## src/rtl/stepper_move_ctrl.sv

```systemverilog
// ---------------------------------------------------------------------------
// stepper_move_ctrl
//
// Purpose:
//   Motion controller for a 4-phase unipolar stepper output stage. It accepts
//   move commands (direction + step count) over a valid/ready handshake. Each
//   move runs a trapezoidal speed profile: accelerate, cruise, decelerate.
//   The block drives the one-hot coil pattern directly and keeps the signed
//   absolute position.
//
// Ports:
//   clk        in   system clock
//   rst_n      in   asynchronous active-low reset
//   cmd_valid  in   command present
//   cmd_ready  out  high only while idle; accept = cmd_valid & cmd_ready
//   cmd_dir    in   1 = forward, 0 = reverse
//   cmd_steps  in   number of steps to move (STEPS_W bits)
//   abort      in   stop the current move immediately (ignored when idle)
//   busy       out  a move is in progress
//   done       out  one-cycle pulse on normal completion
//   aborted    out  one-cycle pulse when a move is aborted
//   pos        out  signed 32-bit absolute position, wraps
//   AB         out  one-hot coil drive pattern
//
// Optional feature (macro HOLD_RELEASE_EN):
//   After IDLE_TIMEOUT cycles in IDLE the coils are released (AB = 0000).
//   The phase is kept internally and is re-energised one cycle after the
//   next nonzero move is accepted. Without the macro the last phase is held
//   while idle.
// ---------------------------------------------------------------------------
module stepper_move_ctrl #(
    parameter int unsigned START_DIV = 200_000,
    parameter int unsigned MIN_DIV   = 50_000,
    parameter int unsigned RAMP_STEP = 25_000,
    parameter int unsigned STEPS_W   = 16
`ifdef HOLD_RELEASE_EN
    ,
    parameter int unsigned IDLE_TIMEOUT = 50_000_000
`endif
) (
    input  logic               clk,
    input  logic               rst_n,
    input  logic               cmd_valid,
    output logic               cmd_ready,
    input  logic               cmd_dir,
    input  logic [STEPS_W-1:0] cmd_steps,
    input  logic               abort,
    output logic               busy,
    output logic               done,
    output logic               aborted,
    output logic [31:0]        pos,
    output logic [3:0]         AB
);

    typedef enum logic [1:0] {
        IDLE   = 2'd0,
        ACCEL  = 2'd1,
        CRUISE = 2'd2,
        DECEL  = 2'd3
    } state_t;

    localparam logic [31:0]        START_C  = START_DIV;
    localparam logic [31:0]        MIN_C    = MIN_DIV;
    localparam logic [31:0]        RAMP_C   = RAMP_STEP;
    localparam logic [STEPS_W-1:0] ONE_STEP = 1;

    state_t             state_q, state_d;
    logic [31:0]        div_q, div_d;
    logic [31:0]        timer_q, timer_d;
    logic [STEPS_W-1:0] remaining_q, remaining_d;
    logic [STEPS_W-1:0] accel_cnt_q, accel_cnt_d;
    logic               dir_q, dir_d;
    logic [3:0]         phase_q, phase_d;
    logic [31:0]        pos_q, pos_d;
    logic               busy_q, busy_d;
    logic               done_q, done_d;
    logic               aborted_q, aborted_d;
    logic               cmd_ready_q, cmd_ready_d;
    logic [3:0]         ab_q, ab_d;

    logic               step_evt;
    logic [STEPS_W-1:0] rem_after;
    logic [31:0]        div_up;

`ifdef HOLD_RELEASE_EN
    localparam logic [31:0] IDLE_C = IDLE_TIMEOUT;
    logic [31:0] idle_cnt_q, idle_cnt_d;
    logic        released_q, released_d;
`endif

    // Next-state logic: command accept, step timing, speed profile and abort.
    // A step that lands on the same cycle as abort is completed before the
    // abort takes effect; a step that finishes the move reports done instead,
    // so done and aborted can never pulse together.
    always_comb begin
        state_d     = state_q;
        div_d       = div_q;
        timer_d     = timer_q;
        remaining_d = remaining_q;
        accel_cnt_d = accel_cnt_q;
        dir_d       = dir_q;
        phase_d     = phase_q;
        pos_d       = pos_q;
        done_d      = 1'b0;
        aborted_d   = 1'b0;
        step_evt    = (state_q != IDLE) && (timer_q == div_q - 32'd1);
        rem_after   = remaining_q - ONE_STEP;
        div_up      = div_q + RAMP_C;

        if (state_q == IDLE) begin
            if (cmd_valid && cmd_ready_q) begin
                if (cmd_steps == '0) begin
                    done_d = 1'b1;
                end else begin
                    dir_d       = cmd_dir;
                    remaining_d = cmd_steps;
                    div_d       = START_C;
                    timer_d     = 32'd0;
                    accel_cnt_d = '0;
                    state_d     = ACCEL;
                end
            end
        end else begin
            timer_d = timer_q + 32'd1;
            if (step_evt) begin
                phase_d     = dir_q ? {phase_q[2:0], phase_q[3]}
                                    : {phase_q[0], phase_q[3:1]};
                pos_d       = dir_q ? pos_q + 32'd1 : pos_q - 32'd1;
                remaining_d = rem_after;
                timer_d     = 32'd0;
                if (rem_after == '0) begin
                    state_d = IDLE;
                    done_d  = 1'b1;
                end else if (rem_after <= accel_cnt_q) begin
                    // Start braking once the steps left equal the ramp-up
                    // steps taken, so the move ends back at start speed.
                    state_d     = DECEL;
                    div_d       = (div_up > START_C) ? START_C : div_up;
                    accel_cnt_d = (accel_cnt_q == '0) ? '0 : accel_cnt_q - ONE_STEP;
                end else if (state_q == ACCEL) begin
                    if (div_q > MIN_C) begin
                        div_d       = (div_q - MIN_C > RAMP_C) ? div_q - RAMP_C : MIN_C;
                        accel_cnt_d = accel_cnt_q + ONE_STEP;
                    end else begin
                        state_d = CRUISE;
                    end
                end
            end
            if (abort && !done_d) begin
                state_d   = IDLE;
                aborted_d = 1'b1;
                timer_d   = 32'd0;
            end
        end

        busy_d      = (state_d != IDLE);
        cmd_ready_d = (state_d == IDLE);
    end

`ifdef HOLD_RELEASE_EN
    // Idle timer: counts cycles spent idle and saturates at the timeout; the
    // coils are released once it is reached and re-energised when a move
    // leaves IDLE.
    always_comb begin
        idle_cnt_d = idle_cnt_q;
        if (state_d != IDLE) begin
            idle_cnt_d = 32'd0;
        end else if (idle_cnt_q < IDLE_C) begin
            idle_cnt_d = idle_cnt_q + 32'd1;
        end
        released_d = (state_d == IDLE) && (idle_cnt_d >= IDLE_C);
        ab_d       = released_d ? 4'b0000 : phase_d;
    end

    always_ff @(posedge clk or negedge rst_n) begin
        if (!rst_n) begin
            idle_cnt_q <= 32'd0;
            released_q <= 1'b0;
        end else begin
            idle_cnt_q <= idle_cnt_d;
            released_q <= released_d;
        end
    end
`else
    // Holding torque: the coil output always follows the stored phase.
    always_comb begin
        ab_d = phase_d;
    end
`endif

    // State and registered outputs.
    always_ff @(posedge clk or negedge rst_n) begin
        if (!rst_n) begin
            state_q     <= IDLE;
            div_q       <= START_C;
            timer_q     <= 32'd0;
            remaining_q <= '0;
            accel_cnt_q <= '0;
            dir_q       <= 1'b1;
            phase_q     <= 4'b0001;
            pos_q       <= 32'd0;
            busy_q      <= 1'b0;
            done_q      <= 1'b0;
            aborted_q   <= 1'b0;
            cmd_ready_q <= 1'b1;
            ab_q        <= 4'b0001;
        end else begin
            state_q     <= state_d;
            div_q       <= div_d;
            timer_q     <= timer_d;
            remaining_q <= remaining_d;
            accel_cnt_q <= accel_cnt_d;
            dir_q       <= dir_d;
            phase_q     <= phase_d;
            pos_q       <= pos_d;
            busy_q      <= busy_d;
            done_q      <= done_d;
            aborted_q   <= aborted_d;
            cmd_ready_q <= cmd_ready_d;
            ab_q        <= ab_d;
        end
    end

    assign cmd_ready = cmd_ready_q;
    assign busy      = busy_q;
    assign done      = done_q;
    assign aborted   = aborted_q;
    assign pos       = pos_q;
    assign AB        = ab_q;

endmodule

```

## config.mk

```make
export PLATFORM = ihp-sg13g2
export DESIGN_NAME = stepper_move_ctrl
export DESIGN_NICKNAME = d
export VERILOG_FILES = /design/src/rtl/stepper_move_ctrl.sv
export SDC_FILE = /design/constraint.sdc
export NUM_CORES = 1
export LEC_CHECK = 0
export BUFFER_PORTS_ARGS = -buffer_cell sg13g2_buf_2
export CAP_MARGIN = 20
export CORE_ASPECT_RATIO = 2
export CORE_MARGIN = 20
export CORE_UTILIZATION = 45
export CTS_CLUSTER_SIZE = 7
export DETAILED_ROUTE_END_ITERATION = 10
export PLACE_DENSITY = 0.63
export SETUP_SLACK_MARGIN = 0.15
export SYNTH_ARGS = -nofsm -noshare
export SYNTH_HDL_FRONTEND = slang
export SYNTH_SLANG_ARGS = --single-unit
```

## constraint.sdc

```tcl
create_clock -name clk -period 2.5 [get_ports clk]
set_clock_uncertainty 0.2 [all_clocks]
set_input_delay 0.375 -clock clk [delete_from_list [all_inputs] [get_ports clk]]
set_output_delay 0.375 -clock clk [all_outputs]
set_load 0.1 [all_outputs]
```

==> results of run 1 <==
layout by cell type, fill, tap and decap left out, types with 2 or more instances in the layout:
cell type    n
buf_1      296
o21ai_1    157
dfrbpq_1   116
buf_2      110
nor2_1      96
nand2_1     80
inv_1       71
a21oi_1     68
nand3_1     67
buf_16      58
nand4_1     52
xnor2_1     52
xor2_1      52
nor2_2      49
and2_1      44
buf_8       44
nor3_1      41
nor2b_1     40
nand2b_1    34
a21o_1      29
nor4_1      28
a22oi_1     26
and3_1      22
mux2_1      22
buf_4       22
a221oi_1    21
a21oi_2     21
dfrbpq_2    20
or2_1       19
nor3_2      16
or4_1       16
or3_1       15
nor4_2      14
nand3b_1    13
nand2_2     11
and4_1       9
nor2b_2      4
nand2b_2     3
a21o_2       2
worst max-delay path: cells and delay by family, from the launching register on:
kind / cells / cell delay [ps]
buffers and inverters: 19 / 1590
and+or+nand+nor: 3 / 450
DFF: 1 / 190
AOI/OAI and AO/OA: 2 / 170
metal layers:
metal   vias to the layer above  wire, um  part of all wire  GRT usage
Metal2                     5841     30400              0.55      0.342
Metal4                        6      8640              0.16     0.0224
Metal1                     6033         -                 -          -
Metal3                      983     16200              0.29      0.108
Metal5                        -         9           0.00016          0
path summary, 6_finish.rpt:
path	slack, ps	from	cells past startpoint	endpoint
setup / recovery	-200	remaining_q[0]	24	remaining_q[10]
hold / removal	30	cmd_dir	2	dir_q
setup reg to reg	-200	remaining_q[0]	24	remaining_q[10]
hold reg to reg	70	pos[31]	1	pos[31]
max in group asynchronous	1310	rst_n	3	pos[13]
min in group asynchronous	160	rst_n	1	div_q[9]
metrics by stage:
stage	hold slack (ps)	TNS, ps	area (um^2)	std cells
5_1_grt	8.34	-10170	26200	1865
2_1_floorplan	72.2	0	20000	1481
6_report	33.7	-538	26200	1865
3_3_place_gp	68.4	-7600	21600	1688
3_5_place_dp	72.0	-11190	21600	1688
4_1_cts	10.7	-1010	24300	1764
registers in the layout, indices dropped and copies added, names as in the netlist:
name         count
cmd_ready        1
aborted          1
dir_q            1
done             1
busy             1
AB               4
remaining_q     16
state_q          2
timer_q         32
accel_cnt_q     16
pos             32
div_q           29
report_power, final:
group | switching, mW | internal (mW)
Combinational | 1.53 | 1.17
Sequential | 0.167 | 3.25
Clock | 0.996 | 2.85
Total | 2.70 | 7.26
repair_timing:
action | CTS | global route
pin swaps | 20 | 107
endpoints found under the setup margin | 133 | 135
resized for setup | 38 | 182
setup buffers | 17 | 101
endpoints found under the hold margin | 1 | 0
hold buffers | 1 | 0
final cells by class:
type	instances	area (um^2)
multi-input cells	1127	12000
clock inverters	8	43.5
fillers	2340	17700
flip-flops and latches	136	6700
repair buffers	481	4920
inverters	63	343
clock buffers	50	2230
cells by family after synthesis:
group / synth area share
AO/OA/AOI/OAI: 0.161
flip-flops: 0.333
buffers and inverters: 0.0925
XOR/XNOR: 0.0754
AND/OR/NAND/NOR: 0.318
multiplexers: 0.0199
==> metrics.md, run 1 <==
| Metric | Value |
|---|---|
| CP Class | flip-flop to flip-flop |
| Max incr delay on CP | 250 ps |
| Top post-synthesis cells by area | dfrbpq_1 (33%), o21ai_1 (7.1%), nor2_1 (5.3%) |
| Max H-tree Level | 5 |
| Tapcell count | 0 |
| DRC Markers | 0 |
| Max-fanout violation count | 1 |
| Final nets | 1879 |
| Die area | 64000 um^2 |
| MaxCap Viol Count | 0 |
| Largest net degree at the start of global routing | 17 |
| Hpwl dp | 42.7 mm |
| Synthesized instance count | 1481 |
| Most frequent cell after synthesis | o21ai_1 |
| Yosys cell types | 36 |
| Cell mode on critical path | buf_1 |
| Ratio of cells with drive above 1 in the final layout | 0.203 |
| Endpoints failing setup | 19 |
| Yosys top cell area share | 0.333 |
| First-pass GRT wire length | 79.0 mm |
| Slew HR | 0.834 |
| Diode count | 0 |
| Total GRT Usage | 0.110 |
| Post-synth top cells | o21ai_1 (157), nor2_1 (145), dfrbpq_1 (136), buf_1 (89), nand2_1 (89) |
| Seq/Total Area, Yosys | 0.333 |
| Fin util | 0.597 |
| Clock slew at reported path FFs | 20 ps |
| Number of global-route vias before repair | 10900 |
| Total gr overflow | 0 |
| Port-buffer cells | 60 |
| Minimum clock period | 2700 ps |
| Ys Warns | 1 |
| Clock Tree Root | buf_16 |
| Synth Flop Type | dfrbpq_1 |
| Worst path slowest cell | or4_1 |
| DIE HEIGHT | 338 um |
| Dpl ws | -207 ps |
| Synthesized area per cell | 13.5 um^2 |
| Total power | 9.96 mW |
| Static Leak | 1300 nW |
| Fmax | 0.370 GHz |
| Total CTS buffers | 49 |
| CORE AREA | 43900 um^2 |
| Status | complete, but fails checks |
| CP cell instances | or4_1 > buf_8 > nor4_2 > buf_2 > buf_1 > buf_1 > buf_1 > buf_1 > buf_1 > buf_1 > buf_1 > buf_1 > buf_1 > buf_1 > buf_1 > buf_1 > buf_1 > buf_1 > buf_1 > buf_1 > buf_1 > nor2_1 > o21ai_1 > o21ai_1 |
| Arr. time, crit path | 2690 ps |
| Initial antenna violation count | 0 |
| DR vias | 12900 |
| Synth Net Count | 1502 |
| DRT iter0 DRCs | 1351 |
| Fin crit share | 1.08 |
| Final slew viol count | 0 |
| PnR worst setup slack | -203 ps |
| Post-Syn Area | 20000 um^2 |
| Worst slew pin tran | 417 ps |
| Vias/cell | 6.90 |
| TritonCTS Sinks | 136 |
| Clock Latency Late Sink | 310 ps |
| Routed length per instance | 29.6 um |
| Failing checks | max-fanout violations, negative setup slack |
| Initial cell density of the core | 0.456 |
| Post-route ant nets | 0 |
| CTS tree | done |
| Critical path launch point type | flip-flop |
| Num rows | 78 |
| #FFs+latches synth | 136 |
| Min-Delay Path Class | primary input to flip-flop |
| VDD IR-drop max | 17100 uV |
| CP Data Required Time | 2480 ps |
| DRT Pass-1 Iters | 5 |
| CTS max path bufs | 3 |
| # IOs | 61 |
| DRT Wirelength | 55.2 mm |
| RSZ-0062 raised after global routing | yes |
| Highest fanout seen on the critical path | 4 |
| PD cells | 380 nW/um^2 |
| Die Width | 189 um |
| Worst Setup End Kind | flip-flop |
| GPL Wtd Cong | 0.537 |
| Synth area leader | dfrbpq_1 |
| Syn-to-layout area delta | 30.9% |
| Final hold violations | 0 |
No activity file was read; power rests on OpenSTA's default activity.
==> run 2, diff against run 1 <==
--- a/config.mk
+++ b/config.mk
@@ -13,6 +13,7 @@
 export CTS_CLUSTER_SIZE = 7
 export DETAILED_ROUTE_END_ITERATION = 10
 export PLACE_DENSITY = 0.63
+export REMOVE_ABC_BUFFERS = 1
 export SETUP_SLACK_MARGIN = 0.15
 export SYNTH_ARGS = -nofsm -noshare
 export SYNTH_HDL_FRONTEND = slang
==> run 2 against run 1 <==
Compared with the run above: the flow still finishes with violations (max-fanout violations, negative setup slack); clock-buffer cell count down 1; sequential power is 1% lower; global-route usage fell by 0.18 points; highest routed layer unchanged.
==> metrics.md, run 2 (synthesis gave the netlist of run 1 again) <==
| Metric | Value |
|---|---|
| Status | complete, but fails checks |
| Failing checks | max-fanout violations, negative setup slack |
| Routed length on Metal4 | 6.29 mm (-27%) |
| Total gr overflow | 0 (unchanged) |
| Final slew viol count | 0 (unchanged) |
| Cell Area, Placed | 21700 um^2 (+0.50%) |
| Syn-to-layout area delta | 34.2% |
| Highest fanout seen on the critical path | 4 (unchanged) |
| Arr. time, crit path | 2510 ps (-180 ps) |
| Total GRT Usage | 0.108 (-0.00182) |
| Slew HR | 0.833 (-0.000940) |
| Routed length per instance | 28.4 um (-4.1%) |
| Final nets | 1875 (-0.21%) |
| # IOs | 61 (unchanged) |
| Max-fanout violation count | 1 (unchanged) |
| DRC Markers | 0 (unchanged) |
| CP Class | flip-flop to flip-flop |
| Die Width | 189 um (unchanged) |
| Most common cell after layout, fill and taps aside | buf_1 |
| Minimum clock period | 2560 ps (-144 ps) |
| Worst Setup EP | div_q[8] |
| Ratio of cells with drive above 1 in the final layout | 0.214 (+0.0113) |
| Placed cells | 1702 (+0.83%) |
| Reg-to-Reg End | div_q[8] |
| Total CTS buffers | 49 (unchanged) |
| Fin crit share | 1.02 (-0.0578) |
| Metal3 wire length | 16.6 mm (+2.6%) |
| Post-route insts no fill | 1860 (-0.27%) |
| Metal2 Routed Length | 29.9 mm (-1.6%) |
| Dpl ws | -153 ps (+53.8 ps) |
| R2R Path Start | remaining_q[1] |
| CORE AREA | 43900 um^2 (unchanged) |
| GR Layer Usage Metal4 | 0.0177 (-0.00464) |
| DRT Pass-1 Iters | 5 (unchanged) |
| Port-buffer cells | 60 (unchanged) |
| Static Leak | 1280 nW (-1.3%) |
| R2r setup slk | -60 ps (+140 ps) |
| FILL cells | 2262 (-3.3%) |
| Metal3 usage | 0.114 (+0.00659) |
| Initial cell density of the core | 0.456 (unchanged) |
| Worst R2R Path Depth | 16 (-33%) |
| Clock slew at reported path FFs | 20 ps (about the same) |
| DIE HEIGHT | 338 um (unchanged) |
| Vias/cell | 6.70 (-2.8%) |
| Endpoints failing setup | 46 (+27) |
| Most used routing layer in global routing | Metal2 |
| Critical path launch point type | flip-flop |
| MaxCap Viol Count | 0 (unchanged) |
| Die area | 64000 um^2 (unchanged) |
| CTS tree | done |
| CP Data Required Time | 2450 ps (-30 ps) |
| PD cells | 377 nW/um^2 (-0.83%) |
| DRT iter0 DRCs | 979 (-28%) |
| Hold_sp | pos[31] |
| Clock Latency Late Sink | 300 ps (about the same) |
| Worst slew pin tran | 419 ps (+2.36 ps) |
| Initial antenna violation count | 0 (unchanged) |
| Diode count | 0 (unchanged) |
| RSZ-0062 raised after global routing | yes |
| Min-Delay Path Class | flip-flop to flip-flop |
| Worst Setup End Kind | flip-flop |
| GPL Wtd Cong | 0.504 (-6.1%) |
| Number of global-route vias before repair | 11200 (+2.5%) |
| First-pass GRT wire length | 78.8 mm (-0.26%) |
| CTS max path bufs | 3 (unchanged) |
| Fmax | 0.391 GHz (+5.6%) |
| GR Util Metal2 | 0.329 (-0.0124) |
| Final hold violations | 0 (unchanged) |
| Post-Layout Inst Area | 26900 um^2 (+2.5%) |
| TritonCTS Sinks | 136 (unchanged) |
| DRT Wirelength | 52.8 mm (-4.4%) |
| Hpwl dp | 40.0 mm (-6.4%) |
| Clock Tree Root | buf_16 |
| Max H-tree Level | 5 (unchanged) |
| PnR worst setup slack | -58.4 ps (+144 ps) |
| Largest net degree at the start of global routing | 17 (unchanged) |
| Num rows | 78 (unchanged) |
| Tapcell count | 0 (unchanged) |
| Highest-count cells in the layout ignoring fill and taps | buf_1 (280), o21ai_1 (157), dfrbpq_1 (129), buf_2 (108), nor2_1 (87) |
| DR vias | 12500 (-3.1%) |
| VDD IR-drop max | 7640 uV (-55%) |
| Post-route ant nets | 0 (unchanged) |
| CP startpoint | remaining_q[1] |
-- run 2: cell count changes in the layout (fill, tap and decap cells not counted), sizes merged --
cell         previous run  this run
buf                   530       524
dlygate4sd3             1         2
-- run 2: final cells by class --
cell class / count / area [um^2] / area share
multi-input cells: 1127 / 12100 / 0.451
repair buffers: 477 / 5480 / 0.204
clock inverters: 8 / 43.5 / 0.00162
flip-flops and latches: 136 / 6680 / 0.248
clock buffers: 49 / 2220 / 0.0827
inverters: 63 / 343 / 0.0128
-- run 2: timing repair --
action                                  4_1_cts  5_1_grt
gates resized for setup                     203       77
hold buffers                                  0        2
hold endpoints to repair                      0        3
setup buffers                                57       42
pin swaps                                   106       78
endpoints found under the setup margin      122      135
-- run 2: worst min-delay path by stage --
| stage | cells after the start | end | slack [ps] |
|---|---|---|---|
| 2_1_floorplan | 2 | AB[0] | 70 |
| 3_3_place_gp | 1 | pos[31] | 70 |
| 3_5_place_dp | 1 | pos[31] | 70 |
| 4_1_cts | 2 | dir_q | 2 |
| 5_1_grt | 3 | remaining_q[8] | 70 |
| 6_report | 1 | pos[31] | 70 |
-- run 2: power breakdown --
part | total, mW | internal [mW] | switching (mW)
combinational | 2.92 | 1.35 | 1.56
sequential | 3.36 | 3.23 | 0.127
clock | 3.85 | 2.84 | 1.00
total | 10.1 | 7.43 | 2.70
-- run 2: metal layers --
metal,share of wire,vias to the layer above
Metal3,0.31,715
Metal4,0.12,7
Metal5,0.00021,-
Metal2,0.57,5735
Metal1,-,6010
-- run 2: stage by stage --
| step | setup TNS [ps] | utilization | power (mW) | hold slack (ps) |
|---|---|---|---|---|
| after floorplan | -67260 | - | 4.61 | 72.2 |
| after global placement | -3450 | 0.495 | 5.53 | 66.1 |
| after detailed placement | -5010 | 0.495 | 5.54 | 72.6 |
| after CTS | -16.5 | 0.590 | 9.83 | 2.37 |
| after global routing | -17970 | 0.613 | 10.5 | 72.8 |
| final | -924 | 0.613 | 10.1 | 66.1 |
-- run 2: worst max-delay path: stages (launching register included) --
cell and delay, ps:
dfrbpq_2 190, or4_1 290, buf_8 110, buf_8 70, o21ai_1 100, and4_1 210
buf_1 100, buf_1 80, nand2_1 70, and2_1 100, a21o_2 190, a221oi_1 170
buf_4 150, buf_4 90, nand2b_1 80, or3_1 150, a22oi_1 70
